$ cat src/rtl/tdm_demux4.sv
// Receive-side 4:1 TDM demultiplexer: locks to frame_sync, fills shadow slots,
// and commits complete frames to a..d. Optional resync checking: SYNC_CHECK_EN.
module tdm_demux4 #(
  parameter int WIDTH = 1
) (
  input  logic             clk,
  input  logic             rst,
  input  logic [WIDTH-1:0] din,
  input  logic             din_valid,
  input  logic             frame_sync,
  output logic [WIDTH-1:0] a,
  output logic [WIDTH-1:0] b,
  output logic [WIDTH-1:0] c,
  output logic [WIDTH-1:0] d,
  output logic             frame_valid,
  output logic             s1,
  output logic             s0,
  output logic             locked,
  output logic             sync_err
);

  // Input handshake: din/frame_sync are sampled only on cycles where
  // din_valid is high (a beat); there is no back-pressure, every beat is taken.

  typedef enum logic {
    HUNT   = 1'b0,
    LOCKED = 1'b1
  } state_t;

  state_t           state_q, state_d;
  logic [1:0]       slot_q, slot_d;
  logic [WIDTH-1:0] sh_a_q, sh_a_d;
  logic [WIDTH-1:0] sh_b_q, sh_b_d;
  logic [WIDTH-1:0] sh_c_q, sh_c_d;
  logic [WIDTH-1:0] a_q, a_d;
  logic [WIDTH-1:0] b_q, b_d;
  logic [WIDTH-1:0] c_q, c_d;
  logic [WIDTH-1:0] d_q, d_d;
  logic             frame_valid_q, frame_valid_d;
  logic             sync_err_q, sync_err_d;
  logic             resync;

  // A sync beat away from slot 0 restarts the frame instead of filling a slot.
  always_comb begin
`ifdef SYNC_CHECK_EN
    resync = frame_sync && (slot_q != 2'd0);
`else
    resync = 1'b0;
`endif
  end

  always_comb begin
    state_d       = state_q;
    slot_d        = slot_q;
    sh_a_d        = sh_a_q;
    sh_b_d        = sh_b_q;
    sh_c_d        = sh_c_q;
    a_d           = a_q;
    b_d           = b_q;
    c_d           = c_q;
    d_d           = d_q;
    frame_valid_d = 1'b0;
    sync_err_d    = 1'b0;

    case (state_q)
      HUNT: begin
        if (din_valid && frame_sync) begin
          sh_a_d  = din;
          slot_d  = 2'd1;
          state_d = LOCKED;
        end
      end
      LOCKED: begin
        if (din_valid) begin
          if (resync) begin
            sync_err_d = 1'b1;
            sh_a_d     = din;
            slot_d     = 2'd1;
          end else begin
            case (slot_q)
              2'd0: sh_a_d = din;
              2'd1: sh_b_d = din;
              2'd2: sh_c_d = din;
              default: begin
                // Slot 3 completes the frame; its word goes straight to d.
                a_d           = sh_a_q;
                b_d           = sh_b_q;
                c_d           = sh_c_q;
                d_d           = din;
                frame_valid_d = 1'b1;
              end
            endcase
            slot_d = slot_q + 2'd1;
          end
        end
      end
      default: state_d = HUNT;
    endcase
  end

  always_ff @(posedge clk) begin
    if (rst) begin
      state_q       <= HUNT;
      slot_q        <= 2'd0;
      sh_a_q        <= '0;
      sh_b_q        <= '0;
      sh_c_q        <= '0;
      a_q           <= '0;
      b_q           <= '0;
      c_q           <= '0;
      d_q           <= '0;
      frame_valid_q <= 1'b0;
      sync_err_q    <= 1'b0;
    end else begin
      state_q       <= state_d;
      slot_q        <= slot_d;
      sh_a_q        <= sh_a_d;
      sh_b_q        <= sh_b_d;
      sh_c_q        <= sh_c_d;
      a_q           <= a_d;
      b_q           <= b_d;
      c_q           <= c_d;
      d_q           <= d_d;
      frame_valid_q <= frame_valid_d;
      sync_err_q    <= sync_err_d;
    end
  end

  assign a           = a_q;
  assign b           = b_q;
  assign c           = c_q;
  assign d           = d_q;
  assign frame_valid = frame_valid_q;
  assign s1          = slot_q[1];
  assign s0          = slot_q[0];
  assign locked      = (state_q == LOCKED);
  assign sync_err    = sync_err_q;

endmodule

$ cat config.mk
export PLATFORM = asap7
export DESIGN_NAME = tdm_demux4
export DESIGN_NICKNAME = d
export VERILOG_FILES = /design/src/rtl/tdm_demux4.sv
export SDC_FILE = /design/constraint.sdc
export NUM_CORES = 1
export LEC_CHECK = 0
export ABC_AREA = 1
export BUFFER_PORTS_ARGS = -buffer_cell BUFx4_ASAP7_75t_R
export CELL_PAD_IN_SITES_DETAIL_PLACEMENT = 0
export CELL_PAD_IN_SITES_GLOBAL_PLACEMENT = 1
export CORE_ASPECT_RATIO = 0.75
export CORE_UTILIZATION = 30
export CORNER = TC
export DETAILED_ROUTE_END_ITERATION = 7
export GPL_TIMING_DRIVEN = 1
export HOLD_SLACK_MARGIN = 2.0
export PLACE_DENSITY_LB_ADDON = 0.1
export SYNTH_ARGS = -nofsm -noshare
export SYNTH_HDL_FRONTEND = slang
export SYNTH_SLANG_ARGS = --single-unit
export TNS_END_PERCENT = 1
$ cat constraint.sdc
# times in ps, capacitances in fF
create_clock -name clk -period 300 [get_ports clk]
set_input_delay 15 -clock clk [delete_from_list [all_inputs] [get_ports clk]]
set_output_delay 15 -clock clk [all_outputs]
set_load 1 [all_outputs]
* Yosys cells after proc, flatten, opt, wreduce, memory -nomap -nowiden
Index checks and enable logic that the tools add are counted.
** Storage, ports and cells
- Register bits :: 11
- Bits of input ports :: 5
- Output and inout port bits :: 9
- Word-level logic and storage cells :: 38
** Operators by class
- $add $sub $neg :: 1
- Eq/ne operators :: 5
- Muxes and demuxes :: 10
- Bitwise operators :: 3
- Reduce and logical (&&, ||, !) cells :: 9
** Operators with widths (count)
- $reduce_and 3->1 :: 4
- $mux 1 :: 6
- $reduce_or 3->1 :: 2
- $mux 2 :: 2
- $ne 2x2->1 const B :: 2
- $pmux 2 s2 :: 1
- $not 1->1 :: 3
- $add 2x1->2 const B :: 1
- $eq 2x1->1 const B :: 1
- $eq 2x2->1 const B :: 1
- $logic_not 2->1 :: 1
- $ne 2x1->1 const B :: 1
- $pmux 1 s2 :: 1
- $reduce_and 2->1 :: 1
- $logic_and 1x1->1 :: 1

* Longest topological paths before layout
Gate-level depths: netlist (run 1).
- Word-level depth :: 4
- Mapped depth :: 5
- Depth with buffers taken out :: 4

* Worst setup path before layout (run 1)
OpenSTA, ideal clock, no wires.
- Path kind :: flip-flop to flip-flop
- From :: reg state_q, in the netlist locked
- To :: reg b_q, in the netlist b
- Library setup time :: 21.5 ps
- Data arrival time :: 159.1 ps
- Required time :: 278.5 ps
- Path slack :: 119.3 ps
- Cell stages (with the launch flop) :: 5
- Buffers on the path :: 1
- Clock period less this slack :: 180.7 ps
- Cells stage by stage :: DFFHQNx1 -> NOR2x2 -> BUFx12f -> AO21x1 -> AOI21x1
** Between the ends
- Word-level cells in the longest chain between the ends :: 1
** RTL lines
- start, declared :: line 30 : state_t state_q, state_d;
- start signal, assigned :: line 115 : state_q <= state_d;
- $reduce_and 3->1 (no line)
- end signal, assigned :: line 109 : b_q <= '0;
- end signal, assigned :: line 121 : b_q <= b_d;
- end, declared :: line 36 : logic [WIDTH-1:0] b_q, b_d;
Every way passes these cells.
A chain may end at the register's enable or synchronous reset.

* Worst setup path in the final report (run 1)
- From :: reg state_q, in the netlist locked
- To :: reg a_q, in the netlist a
** Between the ends
- Word-level cells in the longest chain between the ends :: 1
** RTL lines
- $reduce_and 3->1 (no line)
- end signal, assigned :: line 108 : a_q <= '0;
- end signal, assigned :: line 120 : a_q <= a_d;
- end, declared :: line 35 : logic [WIDTH-1:0] a_q, a_d;
Every way passes these cells.

==> results of run 1 <==
flip-flops by register name, indices dropped and copies added, names as in the netlist:
register     cells
c                1
sh_b_q           1
frame_valid      1
sh_c_q           1
d                1
a                1
slot_q           2
b                1
sh_a_q           1
locked           1
final cells by class:
| type | count | area, µm² | share of cell area |
|---|---|---|---|
| Timing Repair Buffer | 13 | 1.298 | 0.1221 |
| Inverter | 15 | 0.7144 | 0.06722 |
| Clock buffer | 4 | 0.2916 | 0.02743 |
| Multi-Input combinational cell | 36 | 4.141 | 0.3896 |
| Tie cell | 1 | 0.04374 | 0.004115 |
| Sequential cell | 11 | 3.208 | 0.3018 |
| Tap cell | 32 | 0.9331 | 0.08779 |
per-layer routing:
| metal | share of wire | routed length (µm) | GRT usage |
|---|---|---|---|
| M7 | 0 | 0 | 0 |
| M6 | 0 | 0 | 0 |
| M5 | 0.022 | 3 | 0.01263 |
| M4 | 0.096 | 13 | 0.03049 |
| M3 | 0.41 | 55 | 0.06095 |
| M2 | 0.46 | 62 | 0.07546 |
stage by stage:
stage	util	setup WS (ps)	total power [mW]	hold slack, ps	cells
floorplan	-	119.3	0.05836	21.20	66
global placement	0.3894	112.4	0.06178	45.53	107
detailed placement	0.3894	110.0	0.06170	45.59	107
CTS	0.4032	110.1	0.08991	4.123	112
global route	0.4032	105.5	0.09185	5.641	112
finish	0.4032	110.8	0.08866	5.222	112
report_power, final:
| part | internal (mW) | switching [mW] |
|---|---|---|
| registers | 0.0447 | 0.00222 |
| clock network | 0.0135 | 0.0151 |
| logic | 0.00551 | 0.00755 |
logic make-up (layout without fill, tap and decap cells):
group	count (synthesis)	count (layout)
AOI/OAI and AO/OA	22	22
and+or+nand+nor	14	14
buffers and inverters	18	32
other	1	1
DFF	11	11
layout by cell type (no fill, tap or decap):
cell type and instances:
AO21x1 9, BUFx2 5, AOI21x1 10, BUFx4 12, OA21x2 1, AND2x2 1
NOR2x1 3, DFFHQNx1 11, INVx2 4, NAND3x1 7, NOR2x2 2, TIELOx1 1
INVx1 11, AND3x1 1, OAI21x1 2
worst reg2reg max path: stages, from the launching register on:
cell      delay [ps]
DFFHQNx1          77
NOR2x2            47
AO21x1            40
AOI21x1           12
path summary, 6_finish.rpt:
path                     to      start
setup / recovery          a     locked
hold / removal    slot_q[0]  din_valid
setup reg to reg          a     locked
hold reg to reg           d          d
==> results.py, run 1 <==
metrics = {
    "layout": {
        "drive_above_1_share": 0.3125,
        "nets": 86,
        "antenna_cells": 0,
        "syn2layout_area_growth_pct": 24.82,
        "post-route-cell-area_um2": 10.63,
        "nFillCells": 150,
    },
    "placed_design": {
        "dp_hpwl_um": 106.3,
        "port_buffers": 12,
        "gp_congestion": 0.4780,
        "placed_area_um2": 10.26,
    },
    "cts": {
        "cts_buffers": 3,
        "root_buffer": "BUFx2",
        "clk_latency_ps": 41,
        "cts_setup_buffers": 0,
        "clkTransAtPathRegs_ps": 22,
        "post_cts_resized": 0,
        "cts_hold_buf": 1,
        "clkSinkCount": 11,
        "htree_levels": 1,
        "cts_tree": "done",
        "clockBufferDepth": 2,
    },
    "synthesis": {
        "synth-compound-area-share": 0.2688,
        "avgSynthCellArea_um2": 0.1290,
        "ys_types": 15,
        "ys_ff_latch": 11,
        "yosys_warnings": 1,
        "yosysSeqAreaShare": 0.3767,
        "synth_xor_area_frac": 0,
        "synth_top_area_cell": "DFFHQNx1",
        "yosysTopAreaCellShare": 0.3767,
        "synth_comb_area_leader": "compound AO/OA/AOI/OAI gates",
        "synthSimpleGateAreaFrac": 0.2175,
        "async_flop_share": 0,
        "synth_area_leaders": "DFFHQNx1, AOI21x1, NAND3x1, AO21x1, INVx1",
        "syn_area_um2": 8.515,
        "synth_nets": 71,
        "ys_top_cells_by_count": "DFFHQNx1, INVx1, AOI21x1, AO21x1, NAND3x1",
        "synth_flop_cell": "DFFHQNx1",
        "syn_inst": 66,
        "synthAdderAreaFrac": 0,
    },
    "grt": {
        "grt_overflow": 0,
        "grtUsageTotal": 0.03626,
        "grt_pass1_wl_um": 236,
        "grt_max_degree": 15,
        "grt_pass1_vias": 526,
    },
    "setup_path": {
        "critPathBufInv": 0,
        "crit_type": "flip-flop to flip-flop",
        "max_stage_delay_ps": 77,
        "cp.depth": 3,
        "cp_slowest_cell": "DFFHQNx1",
        "crit_chain": "NOR2x2 > AO21x1 > AOI21x1",
        "cp.required_ps": 328,
        "cp_top_family": "flip-flops",
        "end_kind": "flip-flop",
        "path_max_fanout": 14,
        "cp_data_arrival_time_ps": 217,
        "rrSetupSlack_ps": 111,
        "reg2regPathDepth": 3,
        "critPathLaunchType": "flip-flop",
    },
    "pwr": {
        "power.density_nw_per_um2": 8342,
        "ir_drop_v": 0.001201,
        "leakagePower_nw": 8.827,
    },
    "sta": {
        "finalCritPeriodShare": 0.6305,
        "finalSetupViolCount": 0,
        "skew_ps": 2.656,
        "hold_violations": 0,
        "max_freq_mhz": 5286,
        "period_needed_ps": 189.2,
        "drv_slew": 0,
        "slew_headroom": 0.7719,
        "grt_setup_unrepaired": "false",
        "setup_tns_ps": 0,
        "tightest_slew_ps": 73.00,
    },
    "routing": {
        "drt_iter0_drc": 7,
        "vias": 534,
        "wirelength_um": 135,
        "wl_per_cell_um": 1.205,
        "via_per_inst": 4.768,
        "drcViolationCount": 0,
        "ant_nets": 0,
        "drtPass1Iterations": 2,
    },
    "floorplanning": {
        "die_y_um": 6.613,
        "die_w_um": 8.151,
        "pin_count": 14,
        "core_area_um2": 26.36,
        "rows": 16,
        "initial_core_util": 0.3230,
        "die_area_um2": 53.90,
    },
    "hold_path": {
        "worst_hold_path.num_cells": 3,
        "min_path_type": "input pin to flip-flop",
    },
    "outcome": {
        "status": "completed",
    },
    "flow_run": {
        "max-cap-violations": 0,
    },
}
Note: power is estimated with default switching activity, not from simulation.
==> run 2: changes to the inputs <==
==> constraint.sdc (replaced) <==
# times in ps, capacitances in fF
create_clock -name clk -period 170 [get_ports clk]
set_input_delay 8.5 -clock clk [delete_from_list [all_inputs] [get_ports clk]]
set_output_delay 8.5 -clock clk [all_outputs]
set_load 1 [all_outputs]
==> results.py, run 2 (synthesis results as in run 1) <==
metrics = {
    "cts": {
        "root_buffer": "BUFx2",
        "clockBufferDepth": 2,
        "clkTransAtPathRegs_ps": 22,
        "cts_tree": "done",
        "cts_buffers": 3,
        "htree_levels": 1,
        "clkSinkCount": 11,
        "clk_latency_ps": 40,
    },
    "layout": {
        "layout_commonest_cell": "INVx1",
        "top_register": "slot_q",
        "post-route-cell-area_um2": 11.81,
        "regArea_um2": 3.237,
        "largest_reg_flops": 2,
        "drive_above_1_share": 0.4176,
        "nFillCells": 149,
        "final_cell_mix": "INVx1, AOI21x1, BUFx4",
        "nets": 97,
        "antenna_cells": 0,
        "multiInputGateArea_um2": 4.141,
        "syn2layout_area_growth_pct": 38.69,
    },
    "sta": {
        "hold_violations": 0,
        "setup_ws_ps": -6.076,
        "skew_ps": 1.707,
        "period_needed_ps": 176.1,
        "slew_headroom": 0.7737,
        "holdWs_ps": 2.549,
        "drv_slew": 0,
        "finalSetupViolCount": 4,
        "tightest_slew_ps": 72.42,
        "grt_setup_unrepaired": "true",
        "finalCritPeriodShare": 1.036,
        "max_freq_mhz": 5679,
    },
    "floorplanning": {
        "core_area_um2": 26.36,
        "initial_core_util": 0.3230,
        "die_y_um": 6.613,
        "rows": 16,
        "pin_count": 14,
        "die_w_um": 8.151,
        "die_area_um2": 53.90,
    },
    "routing": {
        "drt_iter0_drc": 11,
        "vias": 581,
        "ant_nets": 0,
        "drcViolationCount": 0,
        "drtPass1Iterations": 2,
        "wirelength_um": 139,
        "via_per_inst": 4.724,
        "wl_per_cell_um": 1.130,
    },
    "pwr": {
        "leakagePower_nw": 11.00,
        "ir_drop_v": 0.002503,
        "power.density_nw_per_um2": 14100,
    },
    "setup_path": {
        "critPathBufInv": 3,
        "path_max_fanout": 4,
        "cp.required_ps": 207,
        "end_kind": "flip-flop",
        "crit_type": "flip-flop to flip-flop",
        "max_stage_delay_ps": 75,
        "critPathLaunchType": "flip-flop",
        "cp_slowest_cell": "DFFHQNx2",
        "cp_data_arrival_time_ps": 213,
        "crit_chain": "BUFx3 > AOI21x1 > INVx1 > BUFx3 > NAND3x1 > AOI21x1",
        "cp_top_family": "flip-flops",
    },
    "grt": {
        "m2_usage": 0.07886,
        "m4_usage": 0.03125,
        "grt_pass1_vias": 602,
        "gr-max-usage-layer": "M2",
        "grt_max_degree": 15,
        "grtUsageTotal": 0.03791,
        "grt_overflow": 0,
        "grt_pass1_wl_um": 245,
        "grt_use_m3": 0.06219,
    },
    "placed_design": {
        "dp_hpwl_um": 109.1,
        "port_buffers": 12,
        "placed_area_um2": 10.88,
        "gp_congestion": 0.4867,
    },
    "outcome": {
        "failed_checks": "setup timing",
        "status": "complete, but fails checks",
    },
    "hold_path": {
        "min_path_type": "input pin to flip-flop",
    },
    "flow_run": {
        "max-cap-violations": 0,
    },
}
run 2: changes by cell type in the layout (fill, tap and decap cells not counted):
cell / change
DFFHQNx2: +2
BUFx4: -2
BUFx3: +8
BUFx2: +1
DFFHQNx1: -2
BUFx6f: +4
run 2: repair_timing:
action                                  4_1_cts  5_1_grt
endpoints found under the setup margin        9       11
pin swaps                                     0        6
hold buffers                                  2        0
hold endpoints to repair                      8        0
resized for setup                             3        1
setup buffers                                 4        0
run 2: metal layers:
metal  routed length, µm  vias up
M7                     0        -
M6                     0        0
M5                     6        0
M4                    15       11
M3                    55       25
M2                    62      288
M1                     -      257
run 2: worst paths after layout:
check | from | end | slack (ps) | cells after the start
setup / recovery | locked | sh_a_q | -6 | 6
hold / removal | frame_sync | slot_q[0] | 3 | 3
setup reg to reg | locked | sh_a_q | -6 | 6
hold reg to reg | a | a | 66 | 2
run 2: power breakdown:
group / switching [mW] / internal [mW] / total [mW]
sequential: 0.00185 / 0.0792 / 0.0810
combinational: 0.0174 / 0.0172 / 0.0346
clock: 0.0271 / 0.0238 / 0.0509
run 2: metrics by stage:
step	TNS, ps	utilization	cells	total power, mW	setup WS, ps
CTS	-14.02	0.4469	123	0.1673	-6.620
global placement	-30.39	0.4126	113	0.1138	-5.049
finish	-13.89	0.4480	123	0.1665	-6.076
detailed placement	-45.34	0.4126	113	0.1137	-7.927
global route	-49.05	0.4480	123	0.1721	-10.05
floorplan	-1.806	-	66	0.1032	-0.4203
run 2: worst min-delay path: stages:
cell and delay, ps:
BUFx4 23, OAI21x1 20, AOI21x1 10
run 2: area by class of cell:
class | count | area share
tap | 32 | 0.07901
multi-input combinational | 36 | 0.3506
sequential | 11 | 0.2741
timing repair buffer | 24 | 0.2074
clock buffer | 4 | 0.02469
tie | 1 | 0.003704
inverter | 15 | 0.06049
==> run 3: changes to the inputs <==
--- a/config.mk
+++ b/config.mk
@@ -8,9 +8,9 @@
 export ABC_AREA = 1
 export BUFFER_PORTS_ARGS = -buffer_cell BUFx4_ASAP7_75t_R
 export CELL_PAD_IN_SITES_DETAIL_PLACEMENT = 0
-export CELL_PAD_IN_SITES_GLOBAL_PLACEMENT = 1
+export CELL_PAD_IN_SITES_GLOBAL_PLACEMENT = 2
 export CORE_ASPECT_RATIO = 0.75
-export CORE_UTILIZATION = 30
+export CORE_UTILIZATION = 33
 export CORNER = TC
 export DETAILED_ROUTE_END_ITERATION = 7
 export GPL_TIMING_DRIVEN = 1
==> constraint.sdc (replaced) <==
# times in ps, capacitances in fF
create_clock -name clk -period 169 [get_ports clk]
set_input_delay 8.45 -clock clk [delete_from_list [all_inputs] [get_ports clk]]
set_output_delay 8.45 -clock clk [all_outputs]
set_load 1 [all_outputs]
==> results.py, run 3 (synthesis results as in run 1) <==
metrics = {
    "outcome": {
        "status": "complete, but fails checks",
        "failed_checks": "setup timing",
    },
    "hold_path": {
        "min_path_type": "input pin to flip-flop",
    },
    "floorplanning": {
        "pin_count": 14,
        "die_y_um": 6.399,
        "initial_core_util": 0.3605,
        "rows": 15,
        "core_area_um2": 23.62,
        "die_area_um2": 50.33,
        "die_w_um": 7.865,
    },
    "placed_design": {
        "placed_area_um2": 10.67,
        "gp_congestion": 0.4665,
        "port_buffers": 12,
        "pre_cts_slack_ps": -11.17,
        "dp_hpwl_um": 105.3,
        "dp_cells": 110,
    },
    "cts": {
        "clkTransAtPathRegs_ps": 21,
        "root_buffer": "BUFx2",
        "cts_buffers": 3,
        "clkSinkCount": 11,
        "clk_latency_ps": 40,
        "htree_levels": 1,
        "cts_tree": "done",
        "clockBufferDepth": 2,
    },
    "sta": {
        "grt_setup_unrepaired": "true",
        "drv_slew": 0,
        "finalSetupViolCount": 9,
        "period_needed_ps": 177.5,
        "tightest_slew_ps": 72.48,
        "setup_ws_ps": -8.535,
        "holdWs_ps": 4.740,
        "skew_ps": 2.244,
        "finalCritPeriodShare": 1.051,
        "hold_violations": 0,
        "slew_headroom": 0.7735,
        "max_freq_mhz": 5633,
    },
    "pwr": {
        "leakagePower_nw": 11.00,
        "ir_drop_v": 0.007508,
        "cellInternalPower_uw": 121.0,
        "power.density_nw_per_um2": 14170,
        "clkPwrFrac": 0.299,
        "seq_power_share": 0.498,
        "switchingPower_uw": 45.49,
        "swShare": 0.2732,
        "combPwrFrac": 0.203,
    },
    "layout": {
        "antenna_cells": 0,
        "syn2layout_area_growth_pct": 38.01,
        "final_cell_mix": "INVx1, AOI21x1, AO21x1, BUFx4, BUFx3",
        "fin_util": 0.4975,
        "fin_cells": 121,
        "drive_above_1_share": 0.4286,
        "nFillCells": 135,
        "nets": 97,
        "post-route-cell-area_um2": 11.75,
        "layout_commonest_cell": "INVx1",
        "largest_reg_flops": 2,
        "top_register": "slot_q",
    },
    "routing": {
        "wirelength_um": 142,
        "wl_per_cell_um": 1.174,
        "via_per_inst": 4.934,
        "drcViolationCount": 0,
        "ant_nets": 0,
        "drt_iter0_drc": 9,
        "vias": 597,
        "drtPass1Iterations": 2,
    },
    "setup_path": {
        "crit_type": "flip-flop to flip-flop",
        "path_max_fanout": 4,
        "end_kind": "flip-flop",
        "critPathLaunchType": "flip-flop",
        "cp.required_ps": 206,
        "cp_data_arrival_time_ps": 215,
    },
    "grt": {
        "grtUsageTotal": 0.04269,
        "grt_max_degree": 15,
        "grt_overflow": 0,
        "grt_pass1_vias": 608,
        "grt_pass1_wl_um": 262,
    },
    "flow_run": {
        "max-cap-violations": 0,
    },
}
[run 3: path summary, 6_finish.rpt]
kind                                  from        end  slack [ps]  cells past startpoint
worst min register to register           a          a          66                      2
worst min-delay path            frame_sync  slot_q[0]           5                      3
worst max register to register      locked     sh_a_q          -9                      6
worst max-delay path                locked     sh_a_q          -9                      6
[run 3: power groups by stage]
stage,registers [mW],logic [mW],clock network [mW]
detailed placement,0.0867,0.0264,0
global placement,0.0867,0.0263,0
floorplan,0.0865,0.0173,0
finish,0.0829,0.0337,0.0498
CTS,0.0829,0.0336,0.0505
global route,0.0831,0.0355,0.0530
[run 3: area by class of cell]
cell class | instances | area (µm²) | share of cell area
well taps | 30 | 0.8748 | 0.07444
repair buffers | 24 | 2.435 | 0.2072
flip-flops and latches | 11 | 3.251 | 0.2767
multi-input cells | 36 | 4.141 | 0.3524
inverters | 15 | 0.7144 | 0.06079
tie cells | 1 | 0.04374 | 0.003722
clock buffers | 4 | 0.2916 | 0.02481
[run 3: worst max-delay path: stages (launching register included)]
cell and delay, ps:
DFFHQNx2 75, BUFx3 28, AOI21x1 14, INVx1 14, BUFx3 20, NAND3x1 12, AOI21x1 11
[run 3: layer usage]
| layer | routed length, µm | GRT usage |
|---|---|---|
| M3 | 69 | 0.07238 |
| M7 | 0 | 0 |
| M6 | 0 | 0 |
| M2 | 54 | 0.09281 |
| M4 | 14 | 0.03419 |
| M5 | 4 | 0.01373 |
[run 3: timing repair]
| action | CTS | global route |
|---|---|---|
| setup buffers | 5 | 0 |
| hold endpoints to repair | 8 | 0 |
| hold buffers | 2 | 0 |
| gates resized for setup | 6 | 1 |
| pin swaps | 6 | 3 |
| gates cloned | 0 | 0 |
| setup endpoints to repair | 13 | 13 |
[run 3: metrics by stage]
stage / total power, mW / TNS [ps]
after floorplan: 0.1038 / -7.806
after CTS: 0.1670 / -27.66
after global placement: 0.1130 / -84.08
final: 0.1665 / -31.94
after global routing: 0.1716 / -96.93
after detailed placement: 0.1131 / -94.28
